--- src/rtl/fp_mul_seq_pkg.sv ---
// ----------------------------------------------------------------------------
// fp_mul_seq_pkg
// Shared definitions for the sequential floating-point multiplier:
//   - default exponent / mantissa field widths
//   - helpers deriving the exponent bias and the all-ones exponent code
//     (used for both Inf and NaN) from the exponent width
//   - FSM state encoding
// ----------------------------------------------------------------------------
package fp_mul_seq_pkg;

    localparam int DEF_EXP_SIZE    = 8;
    localparam int DEF_MANTIS_SIZE = 23;

    typedef enum logic [2:0] {
        IDLE,
        CHECK,
        MUL,
        NORM,
        DONE
    } state_t;

    // Exponent bias: 2^(exp_size-1) - 1
    function automatic int calc_bias(input int exp_size);
        return (1 << (exp_size - 1)) - 1;
    endfunction

    // All-ones exponent code shared by Inf and NaN encodings
    function automatic int exp_ones(input int exp_size);
        return (1 << exp_size) - 1;
    endfunction

endpackage

--- src/rtl/fp_mant_shift_add.sv ---
// ----------------------------------------------------------------------------
// fp_mant_shift_add
// Bit-serial mantissa multiplier datapath. On load the multiplicand and
// multiplier are captured and the accumulator/counter cleared; each step
// consumes one multiplier bit, adding the multiplicand shifted by the current
// bit position into the accumulator.
// Ports:
//   clk, rst_n - clock, asynchronous active-low reset
//   load       - capture mcand_in / mplier_in, clear accumulator and counter
//   step       - process one multiplier bit
//   mcand_in   - multiplicand (hidden bit included), M bits
//   mplier_in  - multiplier (hidden bit included), M bits
//   prod_top   - upper M+1 bits of the 2M-bit product (all normalisation needs)
//   last       - high while the final multiplier bit is being processed
// ----------------------------------------------------------------------------
module fp_mant_shift_add #(
    parameter int M = 24
) (
    input  logic         clk,
    input  logic         rst_n,
    input  logic         load,
    input  logic         step,
    input  logic [M-1:0] mcand_in,
    input  logic [M-1:0] mplier_in,
    output logic [M:0]   prod_top,
    output logic         last
);

    localparam int CW = $clog2(M + 1);

    logic [M-1:0]   mcand;
    logic [M-1:0]   mplier;
    logic [2*M-1:0] acc;
    logic [CW-1:0]  count;

    // Multiplier is shifted right so its LSB is always the bit being weighed;
    // the counter supplies that bit's weight for the multiplicand shift.
    always_ff @(posedge clk or negedge rst_n) begin
        if (!rst_n) begin
            mcand  <= '0;
            mplier <= '0;
            acc    <= '0;
            count  <= '0;
        end else if (load) begin
            mcand  <= mcand_in;
            mplier <= mplier_in;
            acc    <= '0;
            count  <= '0;
        end else if (step) begin
            if (mplier[0]) begin
                acc <= acc + ({{M{1'b0}}, mcand} << count);
            end
            mplier <= mplier >> 1;
            count  <= count + CW'(1);
        end
    end

    assign last     = (count == CW'(M - 1));
    assign prod_top = acc[2*M-1:M-1];

endmodule

--- src/rtl/fp_split.sv ---
// ----------------------------------------------------------------------------
// fp_split
// Packed-number splitter: breaks a {sign, exponent, mantissa} word into its
// three fields. Purely combinational.
// Ports:
//   num    - packed operand
//   sign   - sign bit
//   expo   - biased exponent field
//   mantis - stored mantissa (hidden bit not included)
// ----------------------------------------------------------------------------
module fp_split
    import fp_mul_seq_pkg::*;
#(
    parameter int EXP_SIZE    = DEF_EXP_SIZE,
    parameter int MANTIS_SIZE = DEF_MANTIS_SIZE
) (
    input  logic [EXP_SIZE+MANTIS_SIZE:0] num,
    output logic                          sign,
    output logic [EXP_SIZE-1:0]           expo,
    output logic [MANTIS_SIZE-1:0]        mantis
);

    assign {sign, expo, mantis} = num;

endmodule

--- src/rtl/fp_mul_seq.sv ---
// ----------------------------------------------------------------------------
// fp_mul_seq
// Multi-cycle floating-point multiplier. Operands are latched on start,
// classified for special values (zero / Inf / NaN, no denormals), and normal
// operands go through a one-bit-per-cycle mantissa multiply followed by
// normalisation with truncation.
// Ports:
//   clk, rst_n - clock, asynchronous active-low reset
//   start      - request pulse, only honoured while idle
//   a, b       - packed operands {sign, exp, mantis}
//   busy       - high whenever an operation is in flight (including DONE)
//   done       - one-cycle pulse when result is valid
//   result     - product, held until the next done
// ----------------------------------------------------------------------------
module fp_mul_seq
    import fp_mul_seq_pkg::*;
#(
    parameter int EXP_SIZE    = DEF_EXP_SIZE,
    parameter int MANTIS_SIZE = DEF_MANTIS_SIZE
) (
    input  logic                          clk,
    input  logic                          rst_n,
    input  logic                          start,
    input  logic [EXP_SIZE+MANTIS_SIZE:0] a,
    input  logic [EXP_SIZE+MANTIS_SIZE:0] b,
    output logic                          busy,
    output logic                          done,
    output logic [EXP_SIZE+MANTIS_SIZE:0] result
);

    localparam int W  = 1 + EXP_SIZE + MANTIS_SIZE;
    localparam int M  = MANTIS_SIZE + 1;
    localparam int EW = EXP_SIZE + 2;

    localparam logic [EXP_SIZE-1:0]  EXP_MAX = EXP_SIZE'(exp_ones(EXP_SIZE));
    localparam logic signed [EW-1:0] BIAS_S  = EW'(calc_bias(EXP_SIZE));
    localparam logic signed [EW-1:0] E_OVF   = EW'(exp_ones(EXP_SIZE));
    localparam logic signed [EW-1:0] E_ONE   = EW'(1);
    localparam logic [W-1:0]         NAN_VAL =
        {1'b0, EXP_MAX, 1'b1, {(MANTIS_SIZE-1){1'b0}}};

    state_t state;
    logic [W-1:0] op_a;
    logic [W-1:0] op_b;

    logic                   sign_a, sign_b;
    logic [EXP_SIZE-1:0]    exp_a, exp_b;
    logic [MANTIS_SIZE-1:0] mant_a, mant_b;

    fp_split #(.EXP_SIZE(EXP_SIZE), .MANTIS_SIZE(MANTIS_SIZE)) u_split_a (
        .num    (op_a),
        .sign   (sign_a),
        .expo   (exp_a),
        .mantis (mant_a)
    );

    fp_split #(.EXP_SIZE(EXP_SIZE), .MANTIS_SIZE(MANTIS_SIZE)) u_split_b (
        .num    (op_b),
        .sign   (sign_b),
        .expo   (exp_b),
        .mantis (mant_b)
    );

    logic sign_r;
    logic zero_a, zero_b, inf_a, inf_b, nan_a, nan_b;

    assign sign_r = sign_a ^ sign_b;
    assign zero_a = (exp_a == '0);
    assign zero_b = (exp_b == '0);
    assign inf_a  = (exp_a == EXP_MAX) && (mant_a == '0);
    assign inf_b  = (exp_b == EXP_MAX) && (mant_b == '0);
    assign nan_a  = (exp_a == EXP_MAX) && (mant_a != '0);
    assign nan_b  = (exp_b == EXP_MAX) && (mant_b != '0);

    logic         special;
    logic [W-1:0] special_res;

    // Special-value resolution, highest priority first: NaN (incl. Inf x 0),
    // then signed Inf, then signed zero.
    always_comb begin
        special     = 1'b1;
        special_res = NAN_VAL;
        if (nan_a || nan_b || (inf_a && zero_b) || (zero_a && inf_b)) begin
            special_res = NAN_VAL;
        end else if (inf_a || inf_b) begin
            special_res = {sign_r, EXP_MAX, {MANTIS_SIZE{1'b0}}};
        end else if (zero_a || zero_b) begin
            special_res = {sign_r, {(W-1){1'b0}}};
        end else begin
            special     = 1'b0;
            special_res = '0;
        end
    end

    logic         mul_load;
    logic         mul_step;
    logic         mul_last;
    logic [M:0]   prod_top;

    assign mul_load = (state == CHECK) && !special;
    assign mul_step = (state == MUL);

    fp_mant_shift_add #(.M(M)) u_mant (
        .clk       (clk),
        .rst_n     (rst_n),
        .load      (mul_load),
        .step      (mul_step),
        .mcand_in  ({1'b1, mant_a}),
        .mplier_in ({1'b1, mant_b}),
        .prod_top  (prod_top),
        .last      (mul_last)
    );

    logic signed [EW-1:0]   e_sum;
    logic signed [EW-1:0]   e_norm;
    logic [MANTIS_SIZE-1:0] mant_n;
    logic [W-1:0]           norm_res;

    // prod_top[M] is product bit 2M-1: when set the product is in [2,4) and
    // the leading one moves up a place, bumping the exponent. The bits just
    // below the leading one are kept; the rest are truncated.
    always_comb begin
        e_sum    = $signed({2'b00, exp_a}) + $signed({2'b00, exp_b}) - BIAS_S;
        e_norm   = e_sum;
        mant_n   = prod_top[M-2:0];
        norm_res = '0;
        if (prod_top[M]) begin
            e_norm = e_sum + E_ONE;
            mant_n = prod_top[M-1:1];
        end
        if (e_norm >= E_OVF) begin
            norm_res = {sign_r, EXP_MAX, {MANTIS_SIZE{1'b0}}};
        end else if (e_norm <= 0) begin
            norm_res = {sign_r, {(W-1){1'b0}}};
        end else begin
            norm_res = {sign_r, e_norm[EXP_SIZE-1:0], mant_n};
        end
    end

    // Sequencer. busy/done/result are registered here so they follow the
    // state directly; result is only written on the edge that enters DONE.
    always_ff @(posedge clk or negedge rst_n) begin
        if (!rst_n) begin
            state  <= IDLE;
            op_a   <= '0;
            op_b   <= '0;
            busy   <= 1'b0;
            done   <= 1'b0;
            result <= '0;
        end else begin
            case (state)
                IDLE: begin
                    done <= 1'b0;
                    if (start) begin
                        op_a  <= a;
                        op_b  <= b;
                        busy  <= 1'b1;
                        state <= CHECK;
                    end
                end
                CHECK: begin
                    if (special) begin
                        result <= special_res;
                        done   <= 1'b1;
                        state  <= DONE;
                    end else begin
                        state <= MUL;
                    end
                end
                MUL: begin
                    if (mul_last) begin
                        state <= NORM;
                    end
                end
                NORM: begin
                    result <= norm_res;
                    done   <= 1'b1;
                    state  <= DONE;
                end
                DONE: begin
                    done  <= 1'b0;
                    busy  <= 1'b0;
                    state <= IDLE;
                end
                default: begin
                    state <= IDLE;
                end
            endcase
        end
    end

endmodule
--- config.mk ---
export PLATFORM = asap7
export DESIGN_NAME = fp_mul_seq
export DESIGN_NICKNAME = d
export VERILOG_FILES = /design/src/rtl/fp_mul_seq_pkg.sv /design/src/rtl/fp_mant_shift_add.sv /design/src/rtl/fp_split.sv /design/src/rtl/fp_mul_seq.sv
export SDC_FILE = /design/constraint.sdc
export NUM_CORES = 1
export LEC_CHECK = 0
export BUFFER_PORTS_ARGS = -buffer_cell BUFx4_ASAP7_75t_R
export CORE_MARGIN = 1
export CORE_UTILIZATION = 57
export CORNER = WC
export CTS_BUF_LIST = BUFx8_ASAP7_75t_R BUFx16f_ASAP7_75t_R
export DETAILED_ROUTE_END_ITERATION = 8
export GPL_TIMING_DRIVEN = 0
export PLACE_DENSITY = 0.8
export SETUP_SLACK_MARGIN = 5.0
export SYNTH_ARGS = -nofsm -noshare
export SYNTH_HDL_FRONTEND = slang
export SYNTH_HIERARCHICAL = 1
export SYNTH_MINIMUM_KEEP_SIZE = 0
export SYNTH_SLANG_ARGS = --single-unit
--- constraint.sdc ---
# times in ps, capacitances in fF
create_clock -name clk -period 860 [get_ports clk]
set_clock_uncertainty 10 [all_clocks]
set_input_delay 172 -clock clk [delete_from_list [all_inputs] [get_ports clk]]
set_output_delay 172 -clock clk [all_outputs]
set_load 2 [all_outputs]
==> results of run 1 <==
[power by group through the flow]
stage / sequential (mW) / combinational [mW] / clock (mW)
final: 0.384 / 1.66 / 0.189
after global routing: 0.390 / 1.72 / 0.197
after CTS: 0.384 / 1.61 / 0.191
after detailed placement: 0.387 / 1.53 / 0
after global placement: 0.386 / 1.51 / 0
after floorplan: 0.378 / 1.33 / 0
[logic make-up after synthesis]
family,count (synthesis),share of synthesized area
AOI/OAI and AO/OA,658,0.287
xor gates and xnor gates,108,0.0632
adders and majority gates,29,0.0143
buffers and inverters,461,0.102
DFF,202,0.278
other,2,0.000318
and+or+nand+nor,743,0.255
[cell usage in the layout (no fill, tap or decap), types with 10 or more instances in the layout]
| cell type | n |
|---|---|
| DFFASRHQNx1 | 202 |
| NAND3x1 | 20 |
| AND4x1 | 35 |
| AND3x1 | 94 |
| AO211x2 | 11 |
| BUFx16f | 12 |
| AOI22x1 | 20 |
| OR5x1 | 11 |
| AOI21x1 | 41 |
| NAND2x1 | 132 |
| OAI22x1 | 29 |
| AO21x2 | 10 |
| MAJx2 | 27 |
| OA211x2 | 106 |
| AO32x1 | 20 |
| TIEHIx1 | 204 |
| OR2x2 | 36 |
| XNOR2x2 | 87 |
| INVx1 | 230 |
| OA21x2 | 94 |
| BUFx2 | 232 |
| XOR2x2 | 15 |
| AOI211x1 | 15 |
| OR3x1 | 83 |
| NOR3x1 | 22 |
| AO221x1 | 18 |
| AO31x2 | 25 |
| BUFx4 | 99 |
| AO22x1 | 22 |
| OAI21x1 | 22 |
| BUFx4f | 12 |
| AO21x1 | 193 |
| AND5x1 | 11 |
| BUFx3 | 29 |
| OR4x1 | 43 |
| NOR2x1 | 108 |
| BUFx6f | 24 |
| AND2x2 | 120 |
[worst max path at each step]
| stage | from | slack, ps | to |
|---|---|---|---|
| finish | u_mant/count[2]$_DFFE_PN0P_ | -26 | u_mant/acc[43]$_DFFE_PN0P_ |
| detailed placement | u_mant/count[1]$_DFFE_PN0P_ | -71 | u_mant/acc[44]$_DFFE_PN0P_ |
| floorplan | u_mant/count[3]$_DFFE_PN0P_ | 5 | u_mant/acc[31]$_DFFE_PN0P_ |
| CTS | u_mant/count[0]$_DFFE_PN0P_ | -18 | u_mant/acc[43]$_DFFE_PN0P_ |
| global placement | u_mant/count[1]$_DFFE_PN0P_ | -66 | u_mant/acc[44]$_DFFE_PN0P_ |
| global route | u_mant/count[2]$_DFFE_PN0P_ | -45 | u_mant/acc[43]$_DFFE_PN0P_ |
[sequential cells by signal (all words and copies together) (netlist names)]
| signal | count |
|---|---|
| u_mant/mplier | 24 |
| state | 3 |
| op_b | 32 |
| u_mant/count | 5 |
| result | 32 |
| op_a | 32 |
| u_mant/mcand | 24 |
| busy | 1 |
| u_mant/acc | 48 |
| done | 1 |
[routing by layer]
layer | up-vias | track usage | routed length (µm)
M7 | - | 0.000964 | 5
M4 | 204 | 0.0275 | 841
M3 | 1924 | 0.295 | 3420
M5 | 4 | 0.0304 | 215
M2 | 12100 | 0.314 | 2270
M1 | 8235 | - | -
M6 | 2 | 0 | 0
[worst reg2reg max path: stages, from the launching register on]
cell and delay (ps):
DFFASRHQNx1 110, BUFx3 46, NAND2x1 14, OR5x1 74
AO21x1 42, OA211x2 61, OR5x1 82, AND2x2 39
OR5x1 80, AND2x2 42, OA31x2 42, OA211x2 53
BUFx6f 34, OAI21x1 35, AO211x2 47, AO221x1 39
[stage by stage]
step / instance area [µm²] / setup TNS, ps / util / hold WS, ps
after global routing: 316 / -332 / 0.659 / 28.9
after global placement: 299 / -1441 / 0.624 / 72.0
final: 316 / -147 / 0.659 / 34.5
after floorplan: 284 / 0 / - / 69.4
after detailed placement: 300 / -2145 / 0.626 / 72.8
after CTS: 314 / -43.9 / 0.654 / 33.8
[area by class of cell]
cell class / instances / area, µm²
Timing Repair Buffer: 181 / 17.6
Inverter: 234 / 10.3
Tap cell: 162 / 4.72
Tie cell: 204 / 8.92
Clock inverter: 8 / 1.62
Sequential cell: 202 / 76.6
Clock buffer: 18 / 4.90
Fill cell: 2512 / 163
Multi-Input combinational cell: 1538 / 172
Buffer: 223 / 19.2
[repair_timing]
action	CTS	global route
setup endpoints to repair	53	46
setup buffers	57	20
gates resized for setup	82	17
hold endpoints to repair	0	0
gates cloned	2	0
pin swaps	34	30
hold buffers	0	0
==> flow_metrics.tcl, run 1 <==
set metrics [dict create \
    p_seq_frac 0.172 \
    vias 22400 \
    timing.rr.end "u_mant/acc[43]$_DFFE_PN0P_" \
    ys_seq_area_frac 0.278 \
    slowest_stage "DFFASRHQNx1" \
    slowest_delay_ps 110 \
    fin_cells 2770 \
    p_per_area_mw_per_mm2 7070 \
    path_clk_slew_ps 23 \
    run_status "finished, violations left" \
    irDropWorstVdd_uv 3890 \
    combPwrFrac 0.744 \
    worst_slack_ps -25.9 \
    min_path_type "input port to asynchronous set/reset pin" \
    critical_path_class "flop to flop" \
    critPathBufInv 2 \
    total_power_mw 2.24 \
    rsz0062_at_grt "true" \
    netlist_top_cells_area "DFFASRHQNx1 28%, AO21x1 6.4%, BUFx2 5.4%" \
    maxSlewViolCount 0 \
    leakagePower_nw 3690 \
    port_buffers 100 \
    gp_congestion 0.655 \
    ioPinCount 101 \
    path_max_fanout 6 \
    cts.sinks 202 \
    clock_power_share 0.085 \
    cp-start-kind "flop" \
    drtIter0Drc 608 \
    setup_viol 14 \
    tritoncts "built" \
    via_per_inst 8.10 \
    ys_ff_latch 202 \
    synth_top_area_cell "DFFASRHQNx1" \
    cts-root-buf "BUFx8" \
    die_x_um 24.0 \
    die_area_um2 575 \
    synth_cell_types 49 \
    start_util 0.574 \
    worstSetupEndpointType "flop" \
    switching_share 0.447 \
    synth.most_common_cell "INVx1" \
    netlist_top_cells_count "234 x INVx1, 204 x BUFx2, 202 x AO21x1, 202 x DFFASRHQNx1, 135 x NAND2x1" \
    critPathArrivalTime_ps 962 \
    violations "negative setup slack" \
    die_h_um 24.0 \
    numCtsBuffers 15 \
    relSlewSlack 0.437 \
    clk_latency_ps 126 \
    cp_top_family "simple AND/OR/NAND/NOR gates" \
    grt_overflow 0 \
    drtPass1Iterations 5 \
    clock_tree.buffer_depth 3 \
    worst_pin_slew_ps 180 \
    drt-total-wl_um 6750 \
    path_cells "BUFx3 > NAND2x1 > OR5x1 > AO21x1 > OA211x2 > OR5x1 > AND2x2 > OR5x1 > AND2x2 > OA31x2 > OA211x2 > BUFx6f > OAI21x1 > AO211x2 > AO221x1" \
    syn_area_um2 275 \
    wl_per_cell_um 2.44 \
    fin_crit_sh 1.03 \
    preCtsSetupSlack_ps -71.3 \
    yosys.area.top_type_share 0.278 \
    reg2reg_depth 15 \
    dp.cells 2669 \
    crit_cells 15 \
    rrSetupSlack_ps -26 \
    core_um2 479 \
    reg2reg_from "u_mant/count[2]$_DFFE_PN0P_" \
    p_switching_mw 0.998 \
    rows 81 \
    max_cap_viol_count 0 \
    insertedDiodeCount 0 \
    ys.flop_type "DFFASRHQNx1" \
    grt_usage 0.137 \
    grt_max_degree 80 \
    period_minus_slack_ps 886 \
    timing.critical_path.mode_cell "OR5x1" \
    final_nets 2668 \
    htreeDepth 1 \
    synthToLayoutAreaGrowth_pct 14.8 \
    synth_area_per_cell_um2 0.125 \
    final_antenna_net_count 0 \
    dp_hpwl_um 5250 \
    max_freq_ghz 1.13 \
    final_layout_size_suffix_gt1_frac 0.390 \
    hold_violations 0 \
    grt_pass1_wl_um 10400 \
    power.internal_mw 1.23 \
    cp.required_ps 936 \
    synth_warnings 35 \
    drcViolationCount 0 \
    synthArstFlopShare 1.00 \
    grt_pass1_vias 20000 \
    netlist_instances 2203 \
]
(Power assumes the default switching activity.)
==> inputs of run 2 (changes only) <==
SKIP_LAST_GASP = 1   (was not set)
==> run 2 against run 1 <==
Against the previous run:
- the run still ends with negative setup slack unresolved
- cell area is 0.43% higher
- register-to-register slack improved by 3 ps
- non-clock buffer count rose by 20
- utilization up 0.28 points
- sequential power is essentially flat
- worst hold slack got worse by 0.54 ps
- clock-buffer cell count unchanged
- flip-flop and latch count stayed put
- first-iteration DRC count shrank 3.6%
==> flow_metrics.tcl, run 2 (synthesis gave the netlist of run 1 again) <==
set metrics [dict create \
    drcViolationCount 0 \
    ioPinCount 101 \
    cts-root-buf "BUFx8" \
    die_x_um 24.0 \
    fin_cells 2790 \
    gp_congestion 0.655 \
    fin_hold_ws_ps 33.9 \
    rsz0062_at_grt "true" \
    max_freq_ghz 1.13 \
    timing.rr.end "u_mant/acc[43]$_DFFE_PN0P_" \
    cp-start-kind "flop" \
    grt_pass1_wl_um 10400 \
    clk_latency_ps 126 \
    critPathArrivalTime_ps 959 \
    clock_tree.buffer_depth 3 \
    preCtsSetupSlack_ps -71.3 \
    worst_slack_ps -23.3 \
    drtIter0Drc 586 \
    fin_setup_tns_ps -111 \
    core_um2 479 \
    dp_hpwl_um 5250 \
    p_per_area_mw_per_mm2 7090 \
    reg2reg_from "u_mant/count[0]$_DFFE_PN0P_" \
    insertedDiodeCount 0 \
    final_nets 2688 \
    via_per_inst 8.09 \
    wl_per_cell_um 2.42 \
    grt_usage 0.137 \
    numCtsBuffers 15 \
    max_flop_register "u_mant/acc" \
    violations "negative setup slack" \
    grt_max_degree 80 \
    finish.utilization 0.662 \
    path_clk_slew_ps 23 \
    layout_common_cells "242 x BUFx2, 230 x INVx1, 204 x TIEHIx1" \
    htreeDepth 1 \
    fin_crit_sh 1.03 \
    die_area_um2 575 \
    period_minus_slack_ps 883 \
    worst_pin_slew_ps 193 \
    run_status "finished, violations left" \
    tritoncts "built" \
    relSlewSlack 0.396 \
    final_antenna_net_count 0 \
    worstSetupEndpointType "flop" \
    hold_violations 0 \
    largest_reg_flops 48 \
    final_layout_size_suffix_gt1_frac 0.394 \
    leakagePower_nw 3720 \
    drt-total-wl_um 6760 \
    irDropWorstVdd_uv 3780 \
    min_path_type "input port to asynchronous set/reset pin" \
    grt_overflow 0 \
    critical_path_class "flop to flop" \
    rrSetupSlack_ps -23 \
    grt_pass1_vias 20000 \
    synthToLayoutAreaGrowth_pct 15.3 \
    cp.required_ps 936 \
    rows 81 \
    reg2reg_depth 16 \
    max_cap_viol_count 0 \
    port_buffers 100 \
    setup_viol 11 \
    path_max_fanout 7 \
    cts.sinks 202 \
    drtPass1Iterations 4 \
    maxSlewViolCount 0 \
    start_util 0.574 \
    final_common_cell "BUFx2" \
    die_h_um 24.0 \
    dp.cells 2669 \
    nFillCells 2525 \
    vias 22600 \
    critPathLaunch "u_mant/count[0]$_DFFE_PN0P_" \
]
==> run 2: cell count changes in the layout (fill, tap and decap cells not counted), sizes merged <==
cell,delta
BUF,+20
==> run 2: through the flow <==
step	instance area [µm²]	total power [mW]
floorplan	284	1.71
global placement	299	1.89
detailed placement	300	1.92
CTS	313	2.18
global route	317	2.32
finish	317	2.25
==> run 2: area by class of cell <==
cell class | count | area, µm² | area share
plain buffers | 223 | 19.1 | 0.0603
clock buffers | 18 | 4.90 | 0.0154
clock inverters | 8 | 1.62 | 0.00510
inverters | 234 | 10.3 | 0.0325
multi-input cells | 1538 | 172 | 0.541
flip-flops and latches | 202 | 76.6 | 0.241
well taps | 162 | 4.72 | 0.0149
tie cells | 204 | 8.92 | 0.0281
repair buffers | 201 | 19.3 | 0.0610
==> run 2: timing repair <==
item                       CTS  global route
setup endpoints to repair   53            46
hold buffers                 0             0
setup buffers               57            40
gates cloned                 2             0
pin swaps                   33            49
resized for setup           70            31
==> run 2: per-layer routing <==
metal  GRT usage  vias up  routed length [µm]
M3         0.295     1911                3430
M6             0        2                   1
M5        0.0297        4                 226
M2         0.314    12200                2240
M4        0.0266      232                 852
M1             -     8276                   -
M7      0.000964        -                   5
==> run 2: worst max path at each step <==
stage / to / slack [ps]
6_report: u_mant/acc[43]$_DFFE_PN0P_ / -23
5_1_grt: u_mant/acc[43]$_DFFE_PN0P_ / -38
4_1_cts: u_mant/acc[44]$_DFFE_PN0P_ / -19
3_5_place_dp: u_mant/acc[44]$_DFFE_PN0P_ / -71
3_3_place_gp: u_mant/acc[44]$_DFFE_PN0P_ / -66
2_1_floorplan: u_mant/acc[31]$_DFFE_PN0P_ / 5
==> run 2: worst max-delay path, stage by stage, from the launching register on <==
cell and delay, ps:
DFFASRHQNx1 92, BUFx6f 41, BUFx6f 30, AND2x4 28, AO211x2 42, OR3x1 49, OA211x2 58, OR5x1 80
AND2x2 38, OR5x1 80, AND2x2 42, OA31x2 43, OA211x2 53, BUFx6f 33, OAI21x1 32, AO211x2 47
AO221x1 39
==> run 2: report_power, final <==
group          internal, mW  leakage (nW)  switching, mW
Combinational         0.829          3160          0.845
Sequential            0.319           440         0.0648
Clock                0.0994           123         0.0902
Total                  1.25          3720           1.00
==> inputs of run 3 (changes only) <==
CORE_UTILIZATION = 40   (was 57)
PLACE_DENSITY = not set   (was 0.8)
==> run 3 against run 2 <==
Against the previous run:
- the flow still finishes with violations (negative setup slack)
- register-to-register slack worse by 13 ps
- clock-buffer cell count is 3 lower
- worst hold slack better by 32 ps
- die area is 39% higher
- non-clock buffer count is 28 lower
- critical path type unchanged
- highest routed layer is now M5
==> flow_metrics.tcl, run 3 (synthesis gave the netlist of run 1 again) <==
set metrics [dict create \
    run_status "finished, violations left" \
    violations "negative setup slack" \
    p_per_area_mw_per_mm2 6950 \
    maxSlewViolCount 0 \
    max_cap_viol_count 0 \
    dp_hpwl_um 5690 \
    relSlewSlack 0.335 \
    ff_latch_area_um2 76.6 \
    ioPinCount 101 \
    tritoncts "built" \
    fin_hold_ws_ps 66.3 \
    total_power_mw 2.20 \
    insertedDiodeCount 0 \
    final_common_cell "INVx1" \
    cp.required_ps 932 \
    drtIter0Drc 516 \
    min_path_type "input port to asynchronous set/reset pin" \
    grt_pass1_vias 19200 \
    multiInputGateArea_um2 172 \
    max_freq_ghz 1.12 \
    drcViolationCount 0 \
    path_max_fanout 10 \
    dr_wl_m3_um 3590 \
    rrSetupSlack_ps -36 \
    start_util 0.406 \
    core_um2 679 \
    largest_reg_flops 48 \
    grt_usage 0.105 \
    path_clk_slew_ps 22 \
    grt_overflow 0 \
    rsz0062_at_grt "true" \
    grt_max_degree 71 \
    critPathArrivalTime_ps 968 \
    die_x_um 28.2 \
    via_per_inst 7.75 \
    cp-start-kind "flop" \
    m2_length_um 2830 \
    hold_violations 0 \
    cts.sinks 202 \
    irDropWorstVdd_uv 2230 \
    finish.utilization 0.466 \
    rows 96 \
    postPlaceCellArea_um2 303 \
    hold_buffers 0 \
    vias 22000 \
    die_area_um2 797 \
    final_layout_size_suffix_gt1_frac 0.384 \
    preCtsSetupSlack_ps -77.5 \
    numCtsBuffers 15 \
    wl_per_cell_um 2.53 \
    clk_latency_ps 123 \
    worst_pin_slew_ps 213 \
    final_nets 2660 \
    final_antenna_net_count 0 \
    route.m4.wl_um 625 \
    synthToLayoutAreaGrowth_pct 14.8 \
    port_buffers 100 \
    worst_slack_ps -36.2 \
    critical_path_class "flop to flop" \
    leakagePower_nw 3650 \
    setup_viol 14 \
    drtPass1Iterations 4 \
    cts-root-buf "BUFx8" \
    clock_tree.buffer_depth 3 \
    max_flop_register "u_mant/acc" \
    htreeDepth 1 \
    worstSetupEndpointType "flop" \
    gp_congestion 0.636 \
    finalInstanceArea_um2 316 \
    period_minus_slack_ps 896 \
    drt-total-wl_um 7200 \
    die_h_um 28.2 \
    layout_common_cells "230 x INVx1, 223 x BUFx2, 204 x TIEHIx1" \
    reg2reg_depth 16 \
    nFillCells 3745 \
    grt_pass1_wl_um 10800 \
    fin_crit_sh 1.04 \
]
run 3: cell count changes in the layout (fill, tap and decap cells not counted), moves of 3 or more:
cell and change:
BUFx6f -6, BUFx8 -3, BUFx2 -19, INVx2 +3
run 3: final cells by class:
cell class                      count  share of cell area
Inverter                          234              0.0327
Tie cell                          204              0.0282
Tap cell                          241              0.0222
Sequential cell                   202               0.242
Buffer                            225              0.0600
Clock inverter                     10             0.00401
Timing Repair Buffer              171              0.0538
Multi-Input combinational cell   1538               0.543
Clock buffer                       15              0.0138
run 3: path summary, 6_finish.rpt:
path / startpoint / to
max: u_mant/count[1]$_DFFE_PN0P_ / u_mant/acc[43]$_DFFE_PN0P_
min: rst_n / u_mant/acc[9]$_DFFE_PN0P_
max reg2reg: u_mant/count[1]$_DFFE_PN0P_ / u_mant/acc[43]$_DFFE_PN0P_
min reg2reg: result[8]$_DFFE_PN0P_ / result[8]$_DFFE_PN0P_
max in group asynchronous: rst_n / op_a[25]$_DFFE_PN0P_
min in group clk: result[8]$_DFFE_PN0P_ / result[8]$_DFFE_PN0P_
run 3: worst max-delay path, cell delays in order (launching register included):
cell         delay, ps
DFFASRHQNx1         86
BUFx6f              37
BUFx3               45
NAND2x1             27
OA211x2             66
OR3x1               64
AO21x1              48
AO31x2              44
XNOR2x2             61
AND4x2              67
AOI211x1            35
OR3x1               55
OA211x2             51
BUFx6f              34
OAI21x1             32
AO211x2             46
AO221x1             39
run 3: metal layers:
layer,global-route usage,share of wire,vias up
M7,0,0,-
M2,0.256,0.39,12400
M5,0.0167,0.021,0
M4,0.0188,0.087,120
M1,-,-,8219
M6,0,0,0
M3,0.218,0.50,1235
run 3: timing repair:
action,in CTS,in global routing
resized for setup,67,21
setup buffers,35,30
pin swaps,31,26
endpoints found under the setup margin,58,43
cloned,3,0
run 3: power by group:
| part | leakage, nW | total, mW | switching [mW] | internal [mW] |
|---|---|---|---|---|
| sequential | 440 | 0.384 | 0.0643 | 0.319 |
| clock | 108 | 0.175 | 0.0860 | 0.0884 |
| combinational | 3100 | 1.64 | 0.836 | 0.800 |
run 3: through the flow:
| step | std cells | setup TNS, ps |
|---|---|---|
| 6_report | 2840 | -230 |
| 5_1_grt | 2840 | -437 |
| 4_1_cts | 2811 | -138 |
| 3_5_place_dp | 2749 | -2419 |
| 3_3_place_gp | 2746 | -2220 |
| 2_1_floorplan | 2405 | 0 |
